==> src/rtl/mips_pkg.sv <==
// Constants shared across MIPS pipeline stages: ALU control codes, ALUOp encodings,
// R-type funct values, and bit positions of the wb/m/ex control vectors.
package mips_pkg;

    localparam logic [2:0] ALU_AND = 3'b000;
    localparam logic [2:0] ALU_OR  = 3'b001;
    localparam logic [2:0] ALU_ADD = 3'b010;
    localparam logic [2:0] ALU_SUB = 3'b110;
    localparam logic [2:0] ALU_SLT = 3'b111;

    localparam logic [1:0] ALUOP_ADD   = 2'b00;
    localparam logic [1:0] ALUOP_SUB   = 2'b01;
    localparam logic [1:0] ALUOP_RTYPE = 2'b10;

    localparam logic [5:0] FUNCT_ADD = 6'h20;
    localparam logic [5:0] FUNCT_SUB = 6'h22;
    localparam logic [5:0] FUNCT_AND = 6'h24;
    localparam logic [5:0] FUNCT_OR  = 6'h25;
    localparam logic [5:0] FUNCT_SLT = 6'h2A;

    // wb = {RegWrite, MemtoReg}
    localparam int WB_REGWRITE = 1;
    localparam int WB_MEMTOREG = 0;
    // m = {Branch, MemRead, MemWrite}
    localparam int M_BRANCH   = 2;
    localparam int M_MEMREAD  = 1;
    localparam int M_MEMWRITE = 0;
    // ex = {RegDst, ALUOp[1:0], ALUSrc}
    localparam int EX_REGDST   = 3;
    localparam int EX_ALUOP_HI = 2;
    localparam int EX_ALUOP_LO = 1;
    localparam int EX_ALUSRC   = 0;

endpackage

==> src/rtl/alu_control.sv <==
// Maps ALUOp plus the R-type funct field to the 3-bit ALU operation code.
// Purely combinational; unknown funct and ALUOp 11 both fall back to ADD.
module alu_control
    import mips_pkg::*;
(
    input  logic [1:0] alu_op_i,
    input  logic [5:0] funct_i,
    output logic [2:0] alu_ctl_o
);

    always_comb begin
        alu_ctl_o = ALU_ADD;
        case (alu_op_i)
            ALUOP_ADD: alu_ctl_o = ALU_ADD;
            ALUOP_SUB: alu_ctl_o = ALU_SUB;
            ALUOP_RTYPE: begin
                case (funct_i)
                    FUNCT_ADD: alu_ctl_o = ALU_ADD;
                    FUNCT_SUB: alu_ctl_o = ALU_SUB;
                    FUNCT_AND: alu_ctl_o = ALU_AND;
                    FUNCT_OR:  alu_ctl_o = ALU_OR;
                    FUNCT_SLT: alu_ctl_o = ALU_SLT;
                    default:   alu_ctl_o = ALU_ADD;
                endcase
            end
            default: alu_ctl_o = ALU_ADD;
        endcase
    end

endmodule

==> src/rtl/ex_stage.sv <==
// MIPS execute stage: ALU, destination select and branch target, captured in EX/MEM.
// One-cycle latency; update priority is reset > flush (bubble) > stall (hold) > load.
module ex_stage
    import mips_pkg::*;
(
    input  logic        clk,
    input  logic        rst,
    input  logic        stall,
    input  logic        flush,
    input  logic [1:0]  id_ex_wb,
    input  logic [2:0]  id_ex_m,
    input  logic [3:0]  id_ex_ex,
    input  logic [31:0] id_ex_npc,
    input  logic [31:0] id_ex_reg1,
    input  logic [31:0] id_ex_reg2,
    input  logic [31:0] id_ex_sign_ext,
    input  logic [4:0]  id_ex_instr20_16,
    input  logic [4:0]  id_ex_instr15_11,
    output logic [1:0]  ex_mem_wb,
    output logic [2:0]  ex_mem_m,
    output logic [31:0] ex_mem_btgt,
    output logic        ex_mem_zero,
    output logic [31:0] ex_mem_alu_result,
    output logic [31:0] ex_mem_rdata2,
    output logic [4:0]  ex_mem_muxout
);

    logic [2:0]  alu_ctl;
    logic [31:0] op_b;
    logic [31:0] alu_res;
    logic [31:0] btgt;
    logic [4:0]  dst;

    logic [1:0]  wb_q;
    logic [2:0]  m_q;
    logic [31:0] btgt_q;
    logic        zero_q;
    logic [31:0] alu_res_q;
    logic [31:0] rdata2_q;
    logic [4:0]  muxout_q;

    alu_control u_alu_control (
        .alu_op_i  (id_ex_ex[EX_ALUOP_HI:EX_ALUOP_LO]),
        .funct_i   (id_ex_sign_ext[5:0]),
        .alu_ctl_o (alu_ctl)
    );

    always_comb begin
        op_b = id_ex_ex[EX_ALUSRC] ? id_ex_sign_ext : id_ex_reg2;
        case (alu_ctl)
            ALU_AND: alu_res = id_ex_reg1 & op_b;
            ALU_OR:  alu_res = id_ex_reg1 | op_b;
            ALU_SUB: alu_res = id_ex_reg1 - op_b;
            ALU_SLT: alu_res = ($signed(id_ex_reg1) < $signed(op_b)) ? 32'd1 : 32'd0;
            default: alu_res = id_ex_reg1 + op_b;
        endcase
        btgt = id_ex_npc + (id_ex_sign_ext << 2);
        dst  = id_ex_ex[EX_REGDST] ? id_ex_instr15_11 : id_ex_instr20_16;
    end

    // Flush clears every field, not just the control bits, so a bubble is all-zero.
    always_ff @(posedge clk) begin
        if (!rst || flush) begin
            wb_q      <= '0;
            m_q       <= '0;
            btgt_q    <= '0;
            zero_q    <= 1'b0;
            alu_res_q <= '0;
            rdata2_q  <= '0;
            muxout_q  <= '0;
        end else if (!stall) begin
            wb_q      <= id_ex_wb;
            m_q       <= id_ex_m;
            btgt_q    <= btgt;
            zero_q    <= (alu_res == 32'h0);
            alu_res_q <= alu_res;
            rdata2_q  <= id_ex_reg2;
            muxout_q  <= dst;
        end
    end

    assign ex_mem_wb         = wb_q;
    assign ex_mem_m          = m_q;
    assign ex_mem_btgt       = btgt_q;
    assign ex_mem_zero       = zero_q;
    assign ex_mem_alu_result = alu_res_q;
    assign ex_mem_rdata2     = rdata2_q;
    assign ex_mem_muxout     = muxout_q;

endmodule

==> config.mk <==
export PLATFORM = ihp-sg13g2
export DESIGN_NAME = ex_stage
export DESIGN_NICKNAME = d
export VERILOG_FILES = /design/src/rtl/mips_pkg.sv /design/src/rtl/alu_control.sv /design/src/rtl/ex_stage.sv
export SDC_FILE = /design/constraint.sdc
export NUM_CORES = 1
export LEC_CHECK = 0
export BUFFER_PORTS_ARGS = -buffer_cell sg13g2_buf_2
export CORE_ASPECT_RATIO = 0.6
export CORE_MARGIN = 20
export CORE_UTILIZATION = 40
export DETAILED_ROUTE_END_ITERATION = 8
export GPL_ROUTABILITY_DRIVEN = 0
export GPL_TIMING_DRIVEN = 0
export SKIP_LAST_GASP = 1
export SLEW_MARGIN = 5
export SYNTH_ARGS = -nofsm -noshare
export SYNTH_HDL_FRONTEND = slang
export SYNTH_SLANG_ARGS = --single-unit
==> constraint.sdc <==
create_clock -name clk -period 8.1 [get_ports clk]
set_input_delay 1.215 -clock clk [delete_from_list [all_inputs] [get_ports clk]]
set_output_delay 1.215 -clock clk [all_outputs]
set_load 0.01 [all_outputs]
-- After elaboration in Yosys (flattened, before gate mapping)
Cells that the tools add are included.
- bits in registers: 107
- input port bits: 151
- output and inout port bits: 107
- word-level logic and storage cells: 32
- add/sub/neg operators: 3
- magnitude comparators: 1
- equality and inequality tests: 9
- muxes and demuxes: 6
- bitwise gates (word level): 2
- reductions and logical operators: 4
- operator list (kind ; number):
    32-bit one-hot mux with 4 select lines ; 1
    32-bit adder ; 2
    32-bit AND ; 1
    32-bit logical NOT ; 1
    32-bit < comparator ; 1
    32-bit 2-to-1 mux ; 1
    32-bit OR ; 1
    32-bit subtractor ; 1
    6-bit == test, second input constant ; 4
    3-bit one-hot mux with 4 select lines ; 1
    3-bit == test, second input constant ; 2
    3-bit one-hot mux with 2 select lines ; 1
    5-bit 2-to-1 mux ; 1
    3-bit by 1-bit == test with 1-bit output, second input constant ; 1
    3-bit logical NOT ; 1
    2-bit by 1-bit == test with 1-bit output, second input constant ; 1
    2-bit == test, second input constant ; 1
    1-bit logical NOT ; 1
    1-bit logical OR ; 1
    1-bit 2-to-1 mux ; 1

-- Depth between registers and ports, before layout
Gate-level depths: netlist (run 1).
- depth in word-level cells: 6
- gate-level depth with buffers: 28
- depth with buffers taken out: 18

-- Hierarchy
From an unflattened synthesis (run 1), not the netlist that was laid out.
- cell total of the unflattened synthesis: 1694
- area, all modules: 20759.1 sq um
- modules (own cells, without submodules) (module ; instances ; cells an instance ; area each (sq um) ; sequential area each (sq um)):
    ex_stage ; 1 ; 1682 ; 20650.2 ; 5241.8
    alu_control ; 1 ; 12 ; 108.9 ; 0.0

-- Worst setup path before layout (run 1)
OpenSTA, ideal clock, no wires.
- path kind: input port to flip-flop
- from: in id_ex_ex[0]
- to: reg zero_q (netlist: ex_mem_zero)
- setup time: 0.128 ns
- data arrival time: 4.175 ns
- required time: 7.972 ns
- path slack: 3.797 ns
- stages: 26
- path buffers: 8
- cell sequence: buf_16 -> mux2_1 -> buf_4 -> nand3_1 -> buf_4 -> a221oi_1 -> buf_4 -> or3_2 -> a221oi_1 -> buf_4 -> a21o_1 -> buf_8 -> and4_1 -> buf_4 -> o21ai_1 -> nand4_1 -> buf_2 -> a221oi_1 -> nor4_2 -> nor4_2 -> a221oi_1 -> a221oi_1 -> o21ai_1 -> nor4_2 -> nand4_1 -> o21ai_1
- cells in the longest elaborated chain, start to end: 5
- elaborated cells on any way between the ends: 9
- those cells by class: add/sub (2); order compare (1); mux (3); bitwise (2); reduce/logical (1)
- ends and longest elaborated chain (element ; RTL line ; source):
    start: declaration ; ex_stage.sv:12 ; input logic [3:0] id_ex_ex,
    32-bit 2-to-1 mux * ; ex_stage.sv:49 ; op_b = id_ex_ex[EX_ALUSRC] ? id_ex_sign_ext : id_ex_reg2;
    32-bit < comparator ; ex_stage.sv:54 ; ALU_SLT: alu_res = ($signed(id_ex_reg1) < $signed(op_b)) ? 32'd1 : 32'd0;
    1-bit 2-to-1 mux ; ex_stage.sv:54 ;
    32-bit one-hot mux with 4 select lines * ; ex_stage.sv:50 ; case (alu_ctl)
    32-bit logical NOT * ; ex_stage.sv:75 ; zero_q <= (alu_res == 32'h0);
    end signal: assignment ; ex_stage.sv:75 ;
    end: declaration ; ex_stage.sv:37 ; logic zero_q;
Every way passes the cells marked *; elsewhere a longest branch is shown, timed or not.
A chain may end at the register's enable or synchronous reset.

-- Final worst setup path (run 1)
Same ends and word-level chain as after synthesis.

==> results of run 1 <==
==> cell type report <==
cell class,instances,area share
clock buffers,17,0.0309
plain buffers,236,0.0780
flip-flops and latches,107,0.210
clock inverters,5,0.00109
multi-input cells,1384,0.544
tie cells,107,0.0311
repair buffers,278,0.0941
inverters,50,0.0109
==> metrics by stage <==
step	utilization	area, um^2	power [W]	setup WS (ps)
2_1_floorplan	-	21800	0.00109	3800
3_5_place_dp	0.470	24200	0.00125	1390
4_1_cts	0.486	25000	0.00174	1630
3_3_place_gp	0.457	23500	0.00123	3000
5_1_grt	0.486	25000	0.00182	1150
6_report	0.486	25000	0.00175	1430
==> cells by family (layout without fill, tap and decap cells) <==
family,count (synthesis),after routing,synth area share
AOI/OAI and AO/OA,497,497,0.238
xor gates and xnor gates,115,115,0.0793
buffers and inverters,286,586,0.105
DFF,107,107,0.249
muxes,28,28,0.0241
other,1,107,0.000345
and+or+nand+nor,744,744,0.304
==> power breakdown <==
part	internal (W)	switching, W	total (W)
combinational	0.000195	0.000316	0.000511
clock	0.000305	0.000181	0.000488
sequential	0.000744	0.00000790	0.000752
==> metal layers <==
metal   vias up  part of all wire
Metal1     6808                 -
Metal2     6429              0.44
Metal4       23             0.045
Metal5        -            0.0026
Metal3      603              0.52
==> critical path: cells and delay by family <==
family / cells / cell delay (ps)
and+or+nand+nor: 9 / 1600
xor gates and xnor gates: 1 / 140
buffers and inverters: 16 / 3160
AOI/OAI and AO/OA: 4 / 650
==> synth_stat cells, drive strengths merged (15+ instances only) <==
master,instances
nor2,190
or2,15
a21o,56
and3,18
nand4,27
nor2b,37
inv,50
a221oi,45
xor2,20
nand3,49
nor3,52
dfrbpq,107
a22oi,28
and4,15
nor4,22
xnor2,95
and2,38
mux2,28
buf,236
o21ai,142
nand2b,24
a21oi,226
nand2,232
==> flip-flops by register name (all words and copies together), names as in the netlist <==
signal	flops
ex_mem_rdata2	32
ex_mem_wb	2
ex_mem_btgt	32
ex_mem_m	3
ex_mem_muxout	5
ex_mem_alu_result	32
ex_mem_zero	1
==> path summary, 6_finish.rpt <==
path,slack [ps],end,cells past startpoint
max reg2reg,7540,ex_mem_btgt[28]$_SDFFE_PP0N_,3
min,300,ex_mem_zero$_SDFFE_PP0N_,2
max,1430,ex_mem_zero$_SDFFE_PP0N_,30
min reg2reg,300,ex_mem_zero$_SDFFE_PP0N_,2
==> cells in the final DEF (no fill, tap or decap), types with 18 or more instances in the layout <==
| master | n |
|---|---|
| buf_2 | 199 |
| o21ai_1 | 142 |
| xnor2_1 | 95 |
| and3_1 | 18 |
| nand3_1 | 49 |
| a22oi_1 | 28 |
| nand2b_1 | 24 |
| nor2_1 | 189 |
| dfrbpq_1 | 107 |
| nor2b_1 | 37 |
| xor2_1 | 20 |
| nor3_1 | 52 |
| a221oi_1 | 45 |
| nand4_1 | 27 |
| mux2_1 | 28 |
| a21o_1 | 56 |
| buf_16 | 18 |
| a21oi_1 | 225 |
| nand2_1 | 232 |
| buf_1 | 296 |
| tiehi | 107 |
| and2_1 | 38 |
| inv_1 | 55 |
==> run metrics, run 1 <==
number of setup violations in the final report 0; max-fanout violation count 1; Antenna Cells 0; Worst EP arrival roughly 6800 ps; fin crit share 0.824; Max Clk Rate roughly 0.15 GHz; Ports 258; First DRT Iteration DRCs ~940; DR DRC count 0; core area 51400 um^2; per-cell routed wire length roughly 34 um; number of global-route vias before repair around 14000; worst clock skew 0 ps; share of cells above drive strength 1 0.112; Unique masters post-synth 35; RSZ-0062 raised after global routing false; PortBufs approximately 180; Reg area 5240 um^2; Synth area leaders dfrbpq_1, a21oi_1, nand2_1; hold path start ex_mem_zero$_SDFFE_PP0N_; synthesis-to-layout area growth 18.6%; Max transition margin 0.780; vias around 14000; post-synth top area cell dfrbpq_1; max-cap viol count 0; Layout Cells excl Fill about 2200; Pleak between 1500 and 2000 nW; Post-CTS Setup Bufs 0; clock latency on the worst-skew pair 220 ps; CP Max Fanout 8; Initial Utilization 0.410; wirelength, routed ~74 mm; failing checks max-fanout violations; Seq/Total Area, Yosys 0.249; Metal4 WL ~3.3 mm; Metal4 Resource Use GR 0.00406; hpwl dp 62.9 mm; Hold Path Class register to register; first-pass GRT wire length approximately 110 mm; Final Max Tran Viols 0; clk sink count between 100 and 150; WS Path Type input pin to register; reg2reg start ex_mem_btgt[28]$_SDFFE_PP0N_; # Taps 0; Top Usage Layer GRT Metal2; Setup crit start id_ex_ex[0]; Post-CTS Hold Fix Bufs 0; TritonCTS clock tree built; Synth top area share 0.249; TritonRoute pass-1 iters 5; status finished with violations; CTS buffer count 17; Cells after DPL 2162; clock slew at reported path FFs roughly 30 ps; Filler cells roughly 3300; clock root buffer buf_16; post-CTS sizing 0; CP Launch Type input pin; ANT nets after route 0; #FFs+latches synth 107; Critical Path RT 8200 ps; Cell Area, Synth 21100 um^2; wire length on Metal3 roughly 38 mm; WL Metal2 about 32 mm; syn_area_per_cell around 12 um^2; Clock Path Buffers 2; pin count of the biggest net entering global routing 17; GRT Total Usage 0.128; synth warn 1; Overflow after GRT 0; ys flop type dfrbpq_1; H-tree levels 4; Chip Width 336 um; nets@finish between 2000 and 2500; Die H 218 um; Metal3 Use GR 0.242; GRT Metal2 Usage 0.267; Setup TNS 0 ps; Tightest Pin Transition roughly 550 ps; die area around 73000 um^2; CP Capture Type register; via-per-instance ratio 6.35; initial antenna violation count 0; final hold slack between 200 and 300 ps; Period minus WS final 6670 ps; most used cell, CP buf_1; pwr/cell area 70.1 nW/um^2; Cell Rows 46; gate count after technology mapping approximately 1800; CP max stage cell buf_1; area occupied by multi-input gates 13600 um^2; maximum vdd drop 2600 uV; Final Hold Vio Count 0; slowest stage delay, CP between 300 and 400 ps
(Power assumes the default switching activity.)
==> inputs of run 2 (changes only) <==
--- a/config.mk
+++ b/config.mk
@@ -5,6 +5,7 @@
 export SDC_FILE = /design/constraint.sdc
 export NUM_CORES = 1
 export LEC_CHECK = 0
+export ABC_AREA = 1
 export BUFFER_PORTS_ARGS = -buffer_cell sg13g2_buf_2
 export CORE_ASPECT_RATIO = 0.6
 export CORE_MARGIN = 20
==> constraint.sdc (replaced) <==
create_clock -name clk -period 5.5 [get_ports clk]
set_input_delay 0.825 -clock clk [delete_from_list [all_inputs] [get_ports clk]]
set_output_delay 0.825 -clock clk [all_outputs]
set_load 0.01 [all_outputs]
==> run 2 against run 1 <==
  * The flow still finishes with violations (max-fanout violations)
  * Sequential cell count unchanged
  * Clock skew unchanged
  * Die area decreased by 19%
  * Area after synthesis decreased by 22%
  * Largest cell class unchanged
  * Power increased by 30%
  * Sequential power increased by 48%
==> run metrics, run 2 <==
commonest non-fill, non-tap cell in the layout nand2_1; TritonRoute pass-1 iters 4 (-1); Unique masters post-synth 36 (+2.9%); xor/xnor share of the synthesized area 0.0212 (-0.0581); Die H 197 um (-9.5%); Final Max Tran Viols 0 (unchanged); # Taps 0 (unchanged); initial antenna violation count 0 (unchanged); #FFs+latches synth 107 (unchanged); Post-CTS Hold Fix Bufs 0 (unchanged); pwr/cell area 110 nW/um^2 (+57%); maximum vdd drop 3030 uV (+16%); status finished with violations; vias 10326 (-26%); area occupied by multi-input gates 9520 um^2 (-30%); Post-CTS Setup Bufs 0 (unchanged); share of cells above drive strength 1 0.204 (+0.0920); DR DRC count 0 (unchanged); Clock Path Buffers 2 (unchanged); Chip Width 302 um (-10%); RSZ-0062 raised after global routing false; wirelength, routed 50.0 mm (-32%); CP Capture Type register; count leader, synth nand2_1; CP Max Fanout 8 (unchanged); Max Clk Rate 0.215 GHz; pin count of the biggest net entering global routing 17 (unchanged); Max transition margin 0.841 (+0.0608); clock slew at reported path FFs 30 ps (about the same); clk sink count 107 (unchanged); GRT Total Usage 0.109 (-0.0189); multiplexer area fraction after synthesis 0.00110 (-0.0230); Cell Area, Synth 16400 um^2 (-22%); clock latency on the worst-skew pair 310 ps (+90 ps); Final Instance Area 20700 um^2 (-17%); die area 59500 um^2 (-19%); Seq/Total Area, Yosys 0.319 (+0.0698); setup ws final 852 ps (-577 ps); simple-gate area share of the yosys netlist 0.358 (+0.0544); WS Path Type input pin to register; nets@finish 2043 (-12%); Setup TNS 0 ps (unchanged); Overflow after GRT 0 (unchanged); clock root buffer buf_8; Pleak 1250 nW (-28%); via-per-instance ratio 5.45 (-14%); Compound-Gate Fraction of Synth Area 0.198 (-0.0396); Reg area 5240 um^2 (unchanged); Initial Utilization 0.416 (+0.00698); ANT nets after route 0 (unchanged); largest family of logic cells by synthesized area simple AND/OR/NAND/NOR gates; worst clock skew 0 ps (unchanged); synthesis-to-layout area growth 25.9%; Post-DP Area 19900 um^2 (-18%); number of global-route vias before repair 10472 (-23%); slowest stage delay, CP 310 ps (-50 ps); max-fanout violation count 1 (unchanged); synth warn 1 (unchanged); Tightest Pin Transition 399 ps (-152 ps); Synth top area share 0.319 (+0.0698); TritonCTS clock tree built; Worst EP arrival 4840 ps (-1930 ps); Final Hold Vio Count 0 (unchanged); syn_area_per_cell 11.3 um^2 (-4.7%); Hold Path Class register to register; Synth area leaders dfrbpq_1, nand2_1, a21oi_1; Critical Path RT 5690 ps (-2510 ps); PortBufs 255 (+39%); failing checks max-fanout violations; Filler cells 2501 (-23%); fin crit share 0.845; post-synth top area cell dfrbpq_1; core area 39500 um^2 (-23%); post-CTS sizing 0 (unchanged); gate count after technology mapping 1457 (-18%); CP Launch Type input pin; hpwl dp 43.0 mm (-32%); Ports 258 (unchanged); ys flop type dfrbpq_1; number of setup violations in the final report 0 (unchanged); CP bufs+invs 6 (-10); worst reg2reg setup slack 5010 ps (-2530 ps); CP max stage cell buf_1; most used cell, CP nand2_2; Period minus WS final roughly 4600 ps; per-cell routed wire length 26.4 um (-22%); max-cap viol count 0 (unchanged); Place WS 618 ps (-768 ps); Tot Pwr 0.00228 W (+30%); H-tree levels 4 (unchanged); Synth top cells by count nand2_1, inv_1, a21oi_1; first-pass GRT wire length 73.2 mm (-31%); First DRT Iteration DRCs 415 (-56%); Cell Rows 40 (-13%); CTS buffer count 17 (unchanged); most frequent cells in the layout nand2_1, buf_2, inv_1, a21oi_1, o21ai_1; CP delay by family, top simple AND/OR/NAND/NOR gates; Antenna Cells 0 (unchanged)
-- run 2: layer usage --
metal,up-vias,wire length (um),GRT usage
Metal5,-,50,0
Metal3,200,23900,0.197
Metal2,4619,24800,0.242
Metal4,4,1240,0.000432
Metal1,5503,-,-
-- run 2: path summary, 6_finish.rpt --
check                           depth (start not counted)                         startpoint                                end
worst min-delay path                                    2     ex_mem_rdata2[27]$_SDFFE_PP0N_     ex_mem_rdata2[27]$_SDFFE_PP0N_
worst min register to register                          2     ex_mem_rdata2[27]$_SDFFE_PP0N_     ex_mem_rdata2[27]$_SDFFE_PP0N_
worst max register to register                          2  ex_mem_alu_result[2]$_SDFFE_PP0N_  ex_mem_alu_result[2]$_SDFFE_PP0N_
worst max-delay path                                   39                        id_ex_ex[0]           ex_mem_zero$_SDFFE_PP0N_
-- run 2: cells by family (layout without fill, tap and decap cells) --
| family | Yosys count | in the layout |
|---|---|---|
| flops | 107 | 107 |
| buf+inv | 268 | 600 |
| simple gates | 704 | 704 |
| mux | 1 | 1 |
| compound gates | 352 | 352 |
| xor+xnor | 24 | 24 |
| other cells | 1 | 107 |
-- run 2: cell type report --
class / instances / share of cell area
Buffer: 53 / 0.0223
Sequential cell: 107 / 0.253
Clock buffer: 17 / 0.0362
Timing Repair Buffer: 310 / 0.131
Tie cell: 107 / 0.0375
Inverter: 215 / 0.0585
Clock inverter: 5 / 0.00131
Multi-Input combinational cell: 1081 / 0.460
-- run 2: through the flow --
step,hold WS (ps),instances,utilization
2_1_floorplan,295,1563,-
3_3_place_gp,279,1818,0.495
3_5_place_dp,283,1873,0.505
4_1_cts,293,1895,0.524
5_1_grt,305,1895,0.524
6_report,290,1895,0.524
-- run 2: worst register-to-register path, delay by kind of cell, from the launching register on --
family,cells,stage delay (ps)
flip-flops,1,190
AND/OR/NAND/NOR,2,160
-- run 2: report_power, final --
group          switching [W]  internal, W  total, W
registers          0.0000115      0.00110   0.00111
logic               0.000303     0.000181  0.000484
clock network       0.000251     0.000439  0.000691
total               0.000566      0.00172   0.00228
==> inputs of run 3 (changes only) <==
--- a/config.mk
+++ b/config.mk
@@ -5,7 +5,7 @@
 export SDC_FILE = /design/constraint.sdc
 export NUM_CORES = 1
 export LEC_CHECK = 0
-export ABC_AREA = 1
+export ABC_AREA = 0
 export BUFFER_PORTS_ARGS = -buffer_cell sg13g2_buf_2
 export CORE_ASPECT_RATIO = 0.6
 export CORE_MARGIN = 20
==> constraint.sdc (replaced) <==
create_clock -name clk -period 4.4 [get_ports clk]
set_input_delay 0.66 -clock clk [delete_from_list [all_inputs] [get_ports clk]]
set_output_delay 0.66 -clock clk [all_outputs]
set_load 0.01 [all_outputs]
==> run 3 against run 2 <==
  * The run still ends with max-fanout violations unresolved
  * Highest routed layer unchanged
  * Wire length grew 48%
  * Largest power group unchanged
  * Sequential share of layout area decreased by 4.9 points
  * Largest cell class unchanged
  * Power up 43%
  * Setup slack lost 720 ps
  * Worst hold slack improved by 8.7 ps
  * Sequential power is 24% higher
  * Sequential cell count is the same
==> run metrics, run 3 (synthesized netlist as in run 1, its figures left out) <==
max-fanout violation count 1 (unchanged); initial antenna violation count 0 (unchanged); Layout Cells excl Fill 2225 (+17%); Crit path depth 26 (-33%); max-cap viol count 0 (unchanged); area occupied by multi-input gates 13700 um^2 (+44%); most frequent cells in the layout buf_1, nand2_1, a21oi_1, buf_2, nor2_1; CTS buffer count 17 (unchanged); final hold slack 299 ps (+8.66 ps); core area 51400 um^2 (+30%); worst clock skew 0 ps (unchanged); Cell Rows 46 (+15%); slowest stage delay, CP 270 ps (-40 ps); Clock Path Buffers 2 (unchanged); Final Instance Area 25600 um^2 (+24%); WHS Path Cells 2 (unchanged); Period minus WS final 4270 ps; number of setup violations in the final report 0 (unchanged); maximum vdd drop 18800 uV (+520%); Post-DP Area 24200 um^2 (+21%); worst reg2reg setup slack 3840 ps (-1170 ps); CP Capture Type register; Reg area 5240 um^2 (unchanged); per-cell routed wire length 33.3 um (+26%); Initial Utilization 0.410 (-0.00698); DR DRC count 0 (unchanged); clock root buffer buf_16; wirelength, routed 74.0 mm (+48%); Final Hold Vio Count 0 (unchanged); CP Launch Type input pin; Max Clk Rate about 0.23 GHz; clk sink count 107 (unchanged); share of cells above drive strength 1 0.129 (-0.0747); synthesis-to-layout area growth 21.7%; Antenna Cells 0 (unchanged); die area 73200 um^2 (+23%); uppermost layer routed Metal5; final core utilization 0.498 (-0.0261); Tightest Pin Transition 519 ps (+121 ps); number of global-route vias before repair 13808 (+32%); most used cell, CP buf_1; Hold Path Class register to register; PortBufs 183 (-28%); pin count of the biggest net entering global routing 17 (unchanged); commonest non-fill, non-tap cell in the layout buf_1; ANT nets after route 0 (unchanged); WS Path Type input pin to register; First DRT Iteration DRCs 1030 (+150%); Filler cells 3208 (+28%); Final Max Tran Viols 0 (unchanged); fin crit share 0.971; TritonCTS clock tree built; Max transition margin 0.793 (-0.0481); GRT Total Usage 0.128 (+0.0195); Critical Path RT 4500 ps (-1190 ps); failing checks max-fanout violations; pwr/cell area 128 nW/um^2 (+16%); H-tree levels 4 (unchanged); Pleak 1720 nW (+37%); hpwl dp 62.9 mm (+46%); reg2reg path depth 3 (+1); vias 14021 (+36%); Cells after DPL 2162 (+15%); Chip Width 336 um (+11%); Die H 218 um (+10%); status finished with violations; clock slew at reported path FFs 30 ps (about the same); WL Metal2 32.7 mm (+32%); nets@finish 2373 (+16%); first-pass GRT wire length 106 mm (+45%); # Taps 0 (unchanged); CP bufs+invs 9 (+3); Ports 258 (unchanged); CP max stage cell nand4_1; TritonRoute pass-1 iters 5 (+1); Metal4 WL 3.25 mm (+160%); CP delay by family, top simple AND/OR/NAND/NOR gates; Worst EP arrival 4370 ps (-470 ps); wire length on Metal3 37.8 mm (+58%); Overflow after GRT 0 (unchanged); clock latency on the worst-skew pair 230 ps (-80 ps); via-per-instance ratio 6.30 (+16%); CP Max Fanout 8 (unchanged)
==> run 3: changes by cell type in the layout (fill, tap and decap cells not counted), sizes merged, moves of 43 or more <==
cell and delta:
buf +192, inv -165, nand2 -99, xnor2 +76
a21o +52, nand3 -47, a221oi +43
==> run 3: area by class of cell <==
class | count | share of cell area
inverters | 50 | 0.0106
repair buffers | 319 | 0.109
plain buffers | 236 | 0.0778
flip-flops and latches | 107 | 0.205
clock buffers | 17 | 0.0301
clock inverters | 5 | 0.00106
multi-input cells | 1384 | 0.536
tie cells | 107 | 0.0303
==> run 3: layer usage <==
| layer | global-route usage | vias up |
|---|---|---|
| Metal1 | - | 6886 |
| Metal2 | 0.269 | 6520 |
| Metal3 | 0.242 | 591 |
| Metal4 | 0.00464 | 24 |
| Metal5 | 0 | - |
==> run 3: timing repair <==
item / CTS / global route
hold buffers: 0 / 0
setup buffers: 22 / 20
pin swaps: 11 / 25
hold endpoints to repair: 0 / 0
setup endpoints to repair: 18 / 5
resized for setup: 27 / 32
==> run 3: through the flow <==
| step | setup WS [ps] | setup TNS [ps] | total power [W] |
|---|---|---|---|
| 3_5_place_dp | -1760 | -13750 | 0.00231 |
| 6_report | 130 | 0 | 0.00327 |
| 3_3_place_gp | -145 | -145 | 0.00226 |
| 4_1_cts | 2.43 | 0 | 0.00323 |
| 2_1_floorplan | 652 | 0 | 0.00201 |
| 5_1_grt | -15.8 | -15.8 | 0.00340 |
==> run 3: worst register-to-register path, stage by stage (launching register included) <==
cell and delay (ps):
dfrbpq_1 200, nand2_1 80, o21ai_1 60, and2_1 110
==> run 3: power breakdown <==
part | total, W | switching [W] | internal [W]
logic | 0.000992 | 0.000599 | 0.000393
clock network | 0.000899 | 0.000336 | 0.000562
registers | 0.00138 | 0.0000144 | 0.00137
total | 0.00327 | 0.000949 | 0.00232
==> run 3: final timing paths <==
kind	from	to
worst min register to register	ex_mem_alu_result[10]$_SDFFE_PP0N_	ex_mem_alu_result[10]$_SDFFE_PP0N_
worst max-delay path	id_ex_sign_ext[4]	ex_mem_zero$_SDFFE_PP0N_
worst max register to register	ex_mem_btgt[28]$_SDFFE_PP0N_	ex_mem_btgt[28]$_SDFFE_PP0N_
worst min-delay path	ex_mem_alu_result[10]$_SDFFE_PP0N_	ex_mem_alu_result[10]$_SDFFE_PP0N_
